==> src/rtl/saturate_sub_accum.sv <==
// Signed A-B, saturated and accumulated per block of `count` samples.
// Latency: 2 cycles from the last sample's inValid to outValid. No backpressure.
module saturate_sub_accum #(
  parameter int AWIDTH   = 8,
  parameter int BWIDTH   = 8,
  parameter int SUMWIDTH = 8,
  parameter int CWIDTH   = 8
) (
  input  logic                clk,
  input  logic                reset,
  input  logic                inValid,
  input  logic [AWIDTH-1:0]   A,
  input  logic [BWIDTH-1:0]   B,
  input  logic [CWIDTH-1:0]   count,
  input  logic                clear,
  output logic                outValid,
  output logic [SUMWIDTH-1:0] SUM,
  output logic                diffSaturated,
  output logic                sumSaturated
);

  localparam int DW = ((AWIDTH > BWIDTH) ? AWIDTH : BWIDTH) + 1;
  localparam int XW = ((DW > SUMWIDTH) ? DW : SUMWIDTH) + 1;

  localparam logic signed [XW-1:0] DMAX = {{(XW-SUMWIDTH+1){1'b0}}, {(SUMWIDTH-1){1'b1}}};
  localparam logic signed [XW-1:0] DMIN = {{(XW-SUMWIDTH+1){1'b1}}, {(SUMWIDTH-1){1'b0}}};
  localparam logic [SUMWIDTH-1:0]  SMAX = {1'b0, {(SUMWIDTH-1){1'b1}}};
  localparam logic [SUMWIDTH-1:0]  SMIN = {1'b1, {(SUMWIDTH-1){1'b0}}};

  typedef struct packed {
    logic                vld;
    logic                sat;
    logic [SUMWIDTH-1:0] dat;
  } s1_t;

  typedef enum logic {EMPTY, ACCUM} state_t;

  // ---------------- stage 0: full-width difference and clamp
  logic signed [XW-1:0] a_x, b_x, diff_x;
  logic [SUMWIDTH-1:0]  diff_sat;
  logic                 diff_flag;

  assign a_x    = {{(XW-AWIDTH){A[AWIDTH-1]}}, A};
  assign b_x    = {{(XW-BWIDTH){B[BWIDTH-1]}}, B};
  assign diff_x = a_x - b_x;

  always_comb begin
    diff_sat  = diff_x[SUMWIDTH-1:0];
    diff_flag = 1'b0;
    if (diff_x > DMAX) begin
      diff_sat  = SMAX;
      diff_flag = 1'b1;
    end else if (diff_x < DMIN) begin
      diff_sat  = SMIN;
      diff_flag = 1'b1;
    end
  end

  // ---------------- stage 1 register; clear drops the incoming sample
  s1_t s1_q;

  always_ff @(posedge clk) begin
    if (reset || clear) begin
      s1_q <= '0;
    end else begin
      s1_q.vld <= inValid;
      s1_q.sat <= diff_flag;
      s1_q.dat <= diff_sat;
    end
  end

  // ---------------- stage 2: saturating accumulate, block control
  state_t              state_q, state_n;
  logic [SUMWIDTH-1:0] acc_q, acc_n;
  logic [CWIDTH-1:0]   cnt_q, cnt_n, tgt_q, tgt_n;
  logic                dstk_q, dstk_n, sstk_q, sstk_n;
  logic                done;
  logic [SUMWIDTH-1:0] done_sum;
  logic                done_ds, done_ss;

  logic [SUMWIDTH:0]   step_x;
  logic                step_ovf;
  logic [SUMWIDTH-1:0] step_sat;

  // One guard bit is enough: the sum of two SUMWIDTH values cannot overflow SUMWIDTH+1.
  assign step_x   = {acc_q[SUMWIDTH-1], acc_q} + {s1_q.dat[SUMWIDTH-1], s1_q.dat};
  assign step_ovf = step_x[SUMWIDTH] ^ step_x[SUMWIDTH-1];
  assign step_sat = step_ovf ? (step_x[SUMWIDTH] ? SMIN : SMAX) : step_x[SUMWIDTH-1:0];

  always_ff @(posedge clk) begin
    if (reset) state_q <= EMPTY;
    else       state_q <= state_n;
  end

  always_comb begin
    state_n  = state_q;
    acc_n    = acc_q;
    cnt_n    = cnt_q;
    tgt_n    = tgt_q;
    dstk_n   = dstk_q;
    sstk_n   = sstk_q;
    done     = 1'b0;
    done_sum = '0;
    done_ds  = 1'b0;
    done_ss  = 1'b0;

    if (clear) begin
      state_n = EMPTY;
      acc_n   = '0;
      cnt_n   = '0;
      dstk_n  = 1'b0;
      sstk_n  = 1'b0;
    end else if (s1_q.vld) begin
      case (state_q)
        EMPTY: begin
          tgt_n   = (count == '0) ? CWIDTH'(1) : count;
          acc_n   = s1_q.dat;
          cnt_n   = CWIDTH'(1);
          dstk_n  = s1_q.sat;
          sstk_n  = 1'b0;
          state_n = ACCUM;
        end
        ACCUM: begin
          acc_n  = step_sat;
          // cnt_q < tgt_q here, so the increment stays within CWIDTH
          cnt_n  = cnt_q + CWIDTH'(1);
          dstk_n = dstk_q | s1_q.sat;
          sstk_n = sstk_q | step_ovf;
        end
        default: state_n = EMPTY;
      endcase

      if (cnt_n == tgt_n) begin
        done     = 1'b1;
        done_sum = acc_n;
        done_ds  = dstk_n;
        done_ss  = sstk_n;
        state_n  = EMPTY;
        acc_n    = '0;
        cnt_n    = '0;
        dstk_n   = 1'b0;
        sstk_n   = 1'b0;
      end
    end
  end

  always_ff @(posedge clk) begin
    if (reset) begin
      acc_q         <= '0;
      cnt_q         <= '0;
      tgt_q         <= '0;
      dstk_q        <= 1'b0;
      sstk_q        <= 1'b0;
      outValid      <= 1'b0;
      SUM           <= '0;
      diffSaturated <= 1'b0;
      sumSaturated  <= 1'b0;
    end else begin
      acc_q    <= acc_n;
      cnt_q    <= cnt_n;
      tgt_q    <= tgt_n;
      dstk_q   <= dstk_n;
      sstk_q   <= sstk_n;
      outValid <= done;
      if (done) begin
        SUM           <= done_sum;
        diffSaturated <= done_ds;
        sumSaturated  <= done_ss;
      end
    end
  end

endmodule

==> config.mk <==
export PLATFORM = ihp-sg13g2
export DESIGN_NAME = saturate_sub_accum
export DESIGN_NICKNAME = d
export VERILOG_FILES = /design/src/rtl/saturate_sub_accum.sv
export SDC_FILE = /design/constraint.sdc
export NUM_CORES = 1
export LEC_CHECK = 0
export BUFFER_PORTS_ARGS = -buffer_cell sg13g2_buf_2
export CAP_MARGIN = 15
export CORE_MARGIN = 24
export CORE_UTILIZATION = 30
export DETAILED_ROUTE_END_ITERATION = 6
export SETUP_SLACK_MARGIN = 0.1
export SYNTH_ARGS = -nofsm -noshare
export SYNTH_HDL_FRONTEND = slang
export SYNTH_SLANG_ARGS = --single-unit
==> constraint.sdc <==
create_clock -name clk -period 4.2 [get_ports clk]
set_input_delay 0.84 -clock clk [delete_from_list [all_inputs] [get_ports clk]]
set_output_delay 0.84 -clock clk [all_outputs]
set_load 0.1 [all_outputs]
# After elaboration in Yosys (flattened, before gate mapping)
# Cells that the tools add are included.
# op_classes
reduce_logical	5
bitwise_logic	5
muxes	33
n_eq_ne	1
add_sub_neg	3
order_cmp	2
# op_table
cell	n
2-to-1 mux 8 bit	14
case mux 8 bit (2 select lines)	2
2-to-1 mux 1 bit	14
adder 8 x 8 -> 9 bit	1
> comparator 9 x 8 -> 1 bit (second input constant)	1
< comparator 9 x 8 -> 1 bit (second input constant)	1
subtractor 8 x 8 -> 9 bit	1
adder 8 x 1 -> 8 bit (second input constant)	1
== test 8 bit	1
logical NOT 8 bit	1
2-to-1 mux 7 bit	1
case mux 1 bit (2 select lines)	2
OR reduction 2 bit	2
inverter 1 bit	2
OR 1 bit	2
AND reduction 2 bit	1
logical OR 1 bit	1
XOR 1 bit	1
# totals
out_inout_bits	11
elab_cells	63
reg_bits	48
input_bits	28

# Logic depth before layout (Yosys ltp)
# Gate-level depths: netlist of run 1.
# depth
word_depth	9
ltp_mapped	13
mapped_depth_nobuf	8

# Least setup slack after synthesis of run 1
# Ideal clock, no wire load.
# synth_timing
path_type	input-to-reg
start	in A[0]
end	reg s1_q[3] (netlist name)
path_slack_ns	2.202
t_required_ns	4.073
cell_stages	9
n_path_buf	1
t_arrival_ns	1.871
setup_time_ns	0.127
cell_sequence	nand2b_1 > a21o_1 > nand3_1 > a221oi_1 > o21ai_1 > a21oi_1 > o21ai_1 > buf_4 > o21ai_1
# synth_via
elab_chain_cells	4
word_cells_on_any_way	5
cone_classes	add/sub (1); order compare (2); mux (2)
# synth_lines
item	line	text
from (decl)	12	input logic [AWIDTH-1:0] A,
subtractor 8 x 8 -> 9 bit (*)	45	assign diff_x = a_x - b_x;
< comparator 9 x 8 -> 1 bit	53	end else if (diff_x < DMIN) begin
2-to-1 mux 8 bit	53	
2-to-1 mux 7 bit (*)	50	if (diff_x > DMAX) begin
to (decl)	60	s1_t s1_q;
# Every way passes the cells marked *; elsewhere a longest branch is shown, timed or not.
# A chain may end at the register's enable or synchronous reset.

# Final worst setup path of run 1
# layout_timing
start	in A[0]
end	reg s1_q[5] (netlist name)
# The elaborated chain is that of the path after synthesis.

==> flow_summary_export.csv, run 1 <==
group,metric,value,unit
worst_setup_path,critPathArrivalTime,2160,ps
timing,timing.max_slew.rel_slack,87.4,%
synthesis,postSynthAreaPerCell,13.8,um^2
worst_setup_path,cp_slowest_stage_delay,260,ps
timing,setup_tns,0,ps
synthesis,yosys_most_used_dff,"dfrbpq_1",
floorplanning,initial_core_util,31.0,%
placement,dp_hpwl,10100,um
global_routing,grt_pass1_vias,3458,
power_and_ir_drop,comb_power_share,8.9,%
synthesis,yosysWarnings,1,
worst_setup_path,path_cells,"buf_2 -> nand2b_1 -> a21o_1 -> nand3_1 -> a221oi_1 -> o21ai_1 -> a21oi_1 -> nand3_1 -> o21ai_1",
timing,rsz0062_at_grt,"no",
synthesis,synth_area_leaders,"dfrbpq_1 36%, nand2_1 6.5%, a21oi_1 5.4%",
drt,vias_per_cell,6.14,
power_and_ir_drop,p_switching,0.172,mW
worst_setup_path,r2r-start,"acc_q[2]",
cells_and_area,n_fill_cell,1414,
power_and_ir_drop,power,0.998,mW
worst_setup_path,crit_family,"compound AO/OA/AOI/OAI gates",
drt,drtPass1Iterations,4,
synthesis,yosysTopAreaCell,"dfrbpq_1",
floorplanning,io_pins,39,
drt,drt-initial-drc-count,179,
worst_setup_path,crit_fanout,6,
cells_and_area,multi_input_area,3610,um^2
clocking,cts_tree,"built",
hold_path,hold-path-endpoint,"SUM[3]",
timing,tightest_slew,316,ps
cells_and_area,nNetsFinal,588,
clocking,cts_setup_buffers,0,
placement,portBuffers,38,
drt,dr_total_vias,3424,
floorplanning,die_x,196,um
timing,fin_skew,3.94,ps
cells_and_area,final_util,33.6,%
timing,hold_viol,0,
worst_setup_path,cp-start-kind,"input pin",
worst_setup_path,reg2reg_to,"SUM[4]",
global_routing,track_usage,4.49,%
placement,place_congestion,0.500,
synthesis,synthCells,479,
clocking,clk_latency,170,ps
power_and_ir_drop,clockPowerShare,27.2,%
drt,detail-route-antenna-nets,0,
power_and_ir_drop,powerDensity,139,nW/um^2
timing,fin_ws,2080,ps
clocking,cts.path.max_buffers,2,
floorplanning,rows,38,
power_and_ir_drop,power.share.sequential,63.9,%
cells_and_area,seqCellArea,2350,um^2
synthesis,netlist_area,6610,um^2
timing,slew_violations,0,
cells_and_area,postLayoutCellArea,7160,um^2
timing,whs,295,ps
global_routing,antenna_found_initial,0,
clocking,clock-sinks,48,
clocking,cts_buffers,9,
flow_run,drv_cap,0,
worst_setup_path,reg2reg_depth,8,
synthesis,yosysUniqueCellTypes,35,
drt,wl_metal4,309,um
cells_and_area,drive_gt1_share,9.50,%
worst_setup_path,r2r_slack,2390,ps
drt,drcViolationCount,0,
timing,min_period_over_period,50.4,%
power_and_ir_drop,intPower,0.825,mW
power_and_ir_drop,p_sw_share,17.3,%
global_routing,grt.overflow.total,0,
floorplanning,die_h,196,um
drt,routedLengthmetal2,6050,um
synthesis,synth_top_area_share,35.6,%
clocking,ctsHoldBuffers,0,
synthesis,ys_seq_area_share,35.6,%
synthesis,synthTopCellsByCount,"59 x nand2_1, 48 x dfrbpq_1, 39 x a21oi_1",
timing,drv_fanout,0,
synthesis,ys_ff_latch,48,
timing,fin_crit,2120,ps
power_and_ir_drop,irDropWorstVdd,0.00232,V
timing,max_freq,473,MHz
placement,place_area,6950,um^2
drt,drt-wirelength-per-cell,22.6,um
worst_setup_path,worstPathRequired,4240,ps
placement,place_inst,549,
drt,metal3_length,6230,um
clocking,post_cts_resized,0,
hold_path,hp-start,"SUM[3]",
run_status,status,"completed",
clocking,cts-htree-levels,3,
global_routing,grt_max_degree,9,
cells_and_area,final_cells,558,
worst_setup_path,setup.worst_path.class,"in2reg",
hold_path,hp-class,"reg2reg",
clocking,cts_root_buffer,"buf_8",
power_and_ir_drop,p_leak,906,nW
drt,finalWirelength,12600,um
floorplanning,tap-cell-count,0,
floorplanning,fp.coreArea,21300,um^2
worst_setup_path,end_kind,"flip-flop",
timing,setup_viol,0,
floorplanning,die_area,38600,um^2
cells_and_area,area_growth,8.34,%
hold_path,min_path_cells,2,
clocking,path_clk_slew,30,ps
placement,pre_cts_slack,1910,ps
cells_and_area,diodes,0,
worst_setup_path,critPathSlowestCell,"nand3_1",
synthesis,yosysMostFrequentCell,"nand2_1",
worst_setup_path,cp_num_buf_inv,1,
global_routing,grt_pass1_wl,21000,um
[worst max path at each step]
stage	from	to	cells past startpoint
after CTS	A[0]	s1_q[5]	9
after global routing	A[0]	s1_q[5]	9
after global placement	A[0]	s1_q[0]	9
after floorplan	A[0]	s1_q[3]	9
after detailed placement	A[0]	s1_q[5]	9
final	A[0]	s1_q[5]	9
[per-layer routing]
layer,GRT usage [%],vias up,share of wire [%]
Metal1,-,1791,-
Metal2,10.4,1553,48
Metal3,7.79,80,50
Metal4,0,0,2.5
Metal5,0,-,0
[power by group through the flow]
stage               clock (mW)  combinational, mW  sequential [mW]
finish                   0.272             0.0888            0.638
global placement             0             0.0854            0.643
detailed placement           0             0.0880            0.643
global route             0.297              0.100            0.638
floorplan                    0             0.0698            0.639
CTS                      0.279             0.0884            0.637
[cell families (layout without fill, tap and decap cells)]
group                     count (synthesis)  after routing  share of synthesized area [%]
xor gates and xnor gates                 21             21                           4.61
and+or+nand+nor                         234            234                           31.5
buffers and inverters                    61             93                           9.77
AOI/OAI and AO/OA                       107            107                           16.5
muxes                                     7              7                           1.95
other                                     1             48                          0.110
DFF                                      48             48                           35.6
[final cells by class]
| class | count | area share, % |
|---|---|---|
| Clock buffer | 9 | 2.96 |
| Inverter | 19 | 1.44 |
| Sequential cell | 48 | 32.8 |
| Timing Repair Buffer | 65 | 7.55 |
| Tie cell | 48 | 4.86 |
| Multi-Input combinational cell | 369 | 50.3 |
[worst register-to-register path, stage delays in order, from the launching register on]
cell	delay (ps)
dfrbpq_1	230
or2_1	160
a221oi_1	190
a21oi_1	140
o21ai_1	300
nand4_1	300
nand4_1	90
a22oi_1	140
a21o_1	150
[layout by cell type (no fill, tap or decap), types with 11 or more instances in the layout]
master    netlist  final
nor2b_1        11     11
nor3_1         21     21
buf_2          10     38
tiehi           1     48
inv_1          19     19
nand2_1        59     59
nor2_1         35     35
xnor2_1        13     13
dfrbpq_1       48     48
a21oi_1        39     39
buf_1          16     27
o21ai_1        38     38
and2_1         12     12
nand3_1        28     28
nand2b_1       15     15
a21o_1         11     11
nand4_1        13     13
[state kept, by name, summed over array words and instances, names as in the netlist]
| register | flops |
|---|---|
| tgt_q | 8 |
| sumSaturated | 1 |
| dstk_q | 1 |
| outValid | 1 |
| acc_q | 8 |
| s1_q | 10 |
| state_q | 1 |
| sstk_q | 1 |
| SUM | 8 |
| cnt_q | 8 |
| diffSaturated | 1 |
Note: power is estimated with default switching activity, not from simulation.
==> run 2, diff against run 1 <==
Settings changed: ABC_AREA set to 1.
Clock period 4.2 ns to 1.9 ns, I/O delays scaled along.
==> flow_summary_export.csv, run 2 <==
group,metric,value,unit
synthesis,netlist_area,5090,um^2
cells_and_area,final_cells,458,
worst_setup_path,crit_top_cell,"nand2_2",
drt,routedLengthmetal2,4590,um
clocking,cts.path.max_buffers,2,
cells_and_area,area_growth,18.3,%
drt,drcViolationCount,0,
worst_setup_path,reg2reg_to,"diffSaturated",
cells_and_area,drive_gt1_share,15.7,%
timing,rsz0062_at_grt,"no",
timing,setup_tns,0,ps
worst_setup_path,r2r_slack,260,ps
timing,slew_violations,0,
worst_setup_path,setup.worst_path.class,"reg2reg",
floorplanning,die_x,178,um
timing,timing.max_slew.rel_slack,88.9,%
floorplanning,io_pins,39,
synthesis,yosysUniqueCellTypes,27,
flow_run,drv_cap,0,
power_and_ir_drop,comb_power_share,8.5,%
worst_setup_path,reg2reg_depth,16,
global_routing,grt.overflow.total,0,
floorplanning,initial_core_util,31.4,%
synthesis,synth_top_area_share,46.2,%
drt,metal3_length,3950,um
synthesis,synth_xor_area_share,9.13,%
placement,portBuffers,38,
cells_and_area,nNetsFinal,488,
worst_setup_path,r2r-start,"cnt_q[1]",
clocking,path_clk_slew,50,ps
drt,detail-route-antenna-nets,0,
power_and_ir_drop,p_switching,0.321,mW
synthesis,synth_compound_area_share,15.8,%
synthesis,ys_seq_area_share,46.2,%
timing,fin_crit,1640,ps
synthesis,synthCells,351,
global_routing,track_usage,3.86,%
power_and_ir_drop,intPower,1.64,mW
synthesis,synth_area_leaders,"dfrbpq_1 46%, nand2_1 9.4%, a21oi_1 7.8%",
worst_setup_path,worstPathRequired,2020,ps
synthesis,yosysTopAreaCell,"dfrbpq_1",
timing,min_period_over_period,86.4,%
drt,drt-initial-drc-count,95,
power_and_ir_drop,p_sw_share,16.4,%
worst_setup_path,end_kind,"flip-flop",
global_routing,grt_max_degree,9,
clocking,clk_latency,240,ps
clocking,cts_root_buffer,"buf_4",
global_routing,grt_pass1_wl,13900,um
synthesis,synth_comb_area_leader,"simple AND/OR/NAND/NOR gates",
floorplanning,fp.coreArea,16200,um^2
worst_setup_path,cp-start-kind,"flip-flop",
clocking,cts-htree-levels,3,
synthesis,yosys.area_share.simple,23.9,%
timing,fin_skew,7.27,ps
hold_path,hold-path-endpoint,"outValid",
timing,tightest_slew,278,ps
timing,max_freq,609,MHz
synthesis,synth_mux_area_share,0,%
hold_path,min_path_cells,2,
hold_path,hp-start,"reset",
hold_path,hp-class,"in2reg",
worst_setup_path,path_cells,"nand2_2 -> nor2b_2 -> nand2_2 -> nor2b_2 -> nand2_2 -> inv_1 -> nor2_1 -> nor3_2 -> xor2_1 -> nand3_1 -> nor2_2 -> nand2_2 -> buf_1 -> buf_1 -> o21ai_1 -> a21oi_1",
power_and_ir_drop,clockPowerShare,19.9,%
cells_and_area,layout_commonest_cell,"nand2_1",
synthesis,yosysWarnings,1,
timing,drv_fanout,0,
drt,dr_total_vias,2359,
worst_setup_path,crit_fanout,4,
drt,vias_per_cell,5.15,
drt,drtPass1Iterations,4,
timing,hold_viol,0,
cells_and_area,final_util,37.1,%
drt,dr.max_layer_used,"Metal4",
synthesis,synthTopCellsByCount,"66 x nand2_1, 48 x dfrbpq_1, 44 x a21oi_1",
timing,setup_viol,0,
power_and_ir_drop,irDropWorstVdd,0.00286,V
synthesis,yosys_most_used_dff,"dfrbpq_1",
cells_and_area,diodes,0,
cells_and_area,top_register,"s1_q",
floorplanning,tap-cell-count,0,
drt,finalWirelength,8620,um
worst_setup_path,critPathArrivalTime,1760,ps
clocking,cts_tree,"built",
power_and_ir_drop,power,1.96,mW
drt,drt-wirelength-per-cell,18.8,um
floorplanning,die_h,178,um
clocking,cts_buffers,9,
drt,wl_metal4,81,um
power_and_ir_drop,p_leak,656,nW
placement,place_congestion,0.474,
synthesis,yosysMostFrequentCell,"nand2_1",
power_and_ir_drop,powerDensity,325,nW/um^2
floorplanning,rows,33,
cells_and_area,final_cell_mix,"66 x nand2_1, 48 x tiehi, 45 x dfrbpq_1, 44 x a21oi_1, 40 x buf_2",
placement,place_inst,442,
run_status,status,"completed",
cells_and_area,largest_reg_flops,10,
global_routing,grt_pass1_vias,2402,
synthesis,ys_ff_latch,48,
placement,dp_hpwl,7040,um
clocking,clock-sinks,48,
global_routing,antenna_found_initial,0,
floorplanning,die_area,31800,um^2
synthesis,postSynthAreaPerCell,14.5,um^2
power_and_ir_drop,power.share.sequential,71.6,%
worst_setup_path,cp_slowest_stage_delay,200,ps
worst_setup_path,critPathSlowestCell,"dfrbpq_2",
run 2: cell count changes in the layout (fill, tap and decap cells not counted), moves of 10 or more:
cell	delta
nand3_1	-16
a21o_1	-10
and2_1	-12
xor2_1	+15
buf_4	+11
nor3_1	-16
or2_1	-10
nand4_1	-13
run 2: kinds of logic (layout without fill, tap and decap cells):
group | Yosys count | in the layout
flops | 48 | 48
other cells | 1 | 48
compound gates | 86 | 86
simple gates | 148 | 148
buf+inv | 36 | 96
xor+xnor | 32 | 32
run 2: metrics by stage:
step	worst slack [ps]	hold slack, ps	area, um^2
after floorplan	366	283	5430
after global placement	137	280	5800
after CTS	124	264	5930
final	258	277	6020
after detailed placement	89.1	300	5800
after global routing	90.3	244	6020
run 2: how the worst max path moves through the flow:
stage,from,to
5_1_grt,cnt_q[1],cnt_q[2]
3_3_place_gp,B[1],s1_q[2]
3_5_place_dp,count[6],SUM[1]
2_1_floorplan,B[1],s1_q[6]
4_1_cts,cnt_q[0],SUM[1]
6_report,cnt_q[1],diffSaturated
run 2: routing by layer:
layer / vias to the layer above / GRT usage [%]
Metal4: 0 / 0
Metal3: 20 / 6.24
Metal2: 985 / 9.58
Metal1: 1354 / -
Metal5: - / 0
run 2: worst max-delay path: cells and delay by family, from the launching register on:
family | cells | cell delay [ps]
compound gates | 2 | 140
xor+xnor | 1 | 130
buf+inv | 3 | 210
flops | 1 | 200
simple gates | 10 | 850
run 2: cell type report:
class                      count  area [um^2]
sequential                    48         2360
inverter                      23          134
multi-input combinational    266         2480
fill                        1065        10200
clock buffer                   9          131
timing repair buffer          64          568
tie                           48          348
run 2: repair_timing:
item | CTS | global route
setup buffers | 0 | 7
hold buffers | 0 | 0
setup endpoints to repair | 0 | 22
gates resized for setup | 0 | 11
run 2: power by group through the flow:
| stage | sequential (mW) | clock (mW) | combinational [mW] |
|---|---|---|---|
| floorplan | 1.42 | 0 | 0.121 |
| global placement | 1.42 | 0 | 0.161 |
| detailed placement | 1.42 | 0 | 0.164 |
| CTS | 1.40 | 0.407 | 0.164 |
| global route | 1.40 | 0.440 | 0.193 |
| finish | 1.40 | 0.390 | 0.167 |
==> run 3, diff against run 2 <==
Settings changed: CORE_UTILIZATION 30 to 44, PLACE_DENSITY set to 0.67.
==> flow_summary_export.csv, run 3 (same netlist as run 2, synthesis figures left out) <==
group,metric,value,unit
drt,drt-wirelength-per-cell,18.7,um
clocking,cts-htree-levels,3,
floorplanning,io_pins,39,
global_routing,antenna_found_initial,0,
floorplanning,initial_core_util,46.4,%
floorplanning,rows,27,
global_routing,grt_pass1_vias,2467,
power_and_ir_drop,p_leak,327,nW
timing,setup_viol,0,
timing,fin_skew,7.57,ps
cells_and_area,area_growth,19.5,%
global_routing,grt_max_degree,9,
floorplanning,die_h,156,um
cells_and_area,nNetsFinal,494,
placement,portBuffers,38,
placement,place_congestion,0.500,
drt,wl_metal4,190,um
timing,setup_tns,0,ps
global_routing,track_usage,5.03,%
clocking,cts_buffers,9,
cells_and_area,diodes,0,
timing,drv_fanout,0,
run_status,status,"completed",
timing,rsz0062_at_grt,"no",
clocking,clk_latency,230,ps
clocking,cts_tree,"built",
worst_setup_path,setup.worst_path.class,"reg2reg",
timing,slew_violations,0,
drt,vias_per_cell,5.29,
drt,drtPass1Iterations,4,
hold_path,hp-class,"in2reg",
floorplanning,fp.coreArea,11000,um^2
worst_setup_path,cp-start-kind,"flip-flop",
clocking,cts.path.max_buffers,2,
power_and_ir_drop,powerDensity,321,nW/um^2
placement,dp_hpwl,6800,um
clocking,clock-sinks,48,
clocking,path_clk_slew,50,ps
drt,routedLengthmetal2,4110,um
drt,metal3_length,4370,um
timing,hold_viol,0,
cells_and_area,top_register,"s1_q",
timing,fin_ws,250,ps
worst_setup_path,end_kind,"flip-flop",
drt,dr_total_vias,2453,
timing,timing.max_slew.rel_slack,89.6,%
placement,pre_cts_slack,143,ps
timing,fin_crit,1650,ps
global_routing,grt.overflow.total,0,
cells_and_area,final_cell_mix,"66 x nand2_1, 48 x tiehi, 46 x dfrbpq_1, 44 x a21oi_1, 42 x buf_2",
floorplanning,tap-cell-count,0,
timing,min_period_over_period,86.8,%
flow_run,drv_cap,0,
cells_and_area,layout_commonest_cell,"nand2_1",
clocking,cts_root_buffer,"buf_4",
worst_setup_path,critPathArrivalTime,1760,ps
drt,finalWirelength,8670,um
global_routing,grt_pass1_wl,13800,um
floorplanning,die_x,156,um
cells_and_area,drive_gt1_share,15.9,%
clocking,ctsHoldBuffers,0,
worst_setup_path,crit_fanout,8,
drt,detail-route-antenna-nets,0,
cells_and_area,n_fill_cell,640,
drt,drt-initial-drc-count,115,
worst_setup_path,worstPathRequired,2010,ps
cells_and_area,final_util,55.4,%
power_and_ir_drop,irDropWorstVdd,0.00270,V
drt,drcViolationCount,0,
cells_and_area,largest_reg_flops,10,
timing,tightest_slew,262,ps
timing,max_freq,606,MHz
floorplanning,die_area,24200,um^2
-- run 3: cell types whose count changed in the layout (fill, tap and decap cells not counted), sizes merged --
| cell | before | now |
|---|---|---|
| buf | 73 | 79 |
-- run 3: final cells by class --
class	instances	area, um^2	share of cell area (%)
Multi-Input combinational cell	266	2490	40.9
Sequential cell	48	2360	38.7
Timing Repair Buffer	70	631	10.4
Tie cell	48	348	5.73
Clock buffer	9	131	2.15
Inverter	23	129	2.12
-- run 3: path summary, 6_finish.rpt --
path / from / end / slack (ps) / cells after the start
worst max-delay path: cnt_q[1] / cnt_q[1] / 250 / 16
worst min-delay path: reset / outValid / 280 / 2
worst max register to register: cnt_q[1] / cnt_q[1] / 250 / 16
worst min register to register: diffSaturated / diffSaturated / 290 / 2
-- run 3: per-layer routing --
metal	GRT usage [%]	share of wire (%)	vias to the layer above
Metal4	0	2.2	0
Metal5	0	0	-
Metal1	-	-	1363
Metal2	11.1	47	1049
Metal3	9.17	50	41
-- run 3: repair_timing --
| item | in CTS | in global routing |
|---|---|---|
| setup endpoints to repair | 0 | 24 |
| gates resized for setup | 0 | 9 |
| setup buffers | 0 | 12 |
-- run 3: stage by stage --
step / instances / instance area [um^2] / hold WS, ps / power, mW
final: 464 / 6080 / 279 / 1.95
after global routing: 464 / 6080 / 256 / 2.03
after CTS: 452 / 5950 / 269 / 1.97
after detailed placement: 443 / 5820 / 283 / 1.58
after global placement: 443 / 5820 / 289 / 1.58
after floorplan: 398 / 5430 / 283 / 1.54
-- run 3: where the power goes --
part / switching (mW) / internal [mW]
clock network: 0.210 / 0.174
registers: 0.0101 / 1.39
logic: 0.0956 / 0.0732
total: 0.316 / 1.64
-- run 3: critical path: stages, from the launching register on --
cell and delay [ps]:
dfrbpq_2 210, nand2_2 70, nor2b_2 90, nand2_2 80, nor2b_2 80, nand2_2 80, nor2b_2 80, a21oi_1 70
o21ai_1 50, inv_2 60, nor2_1 60, nand3b_1 90, nor2_2 60, nor2_2 120, buf_4 160, a22oi_1 90
nor2_1 70
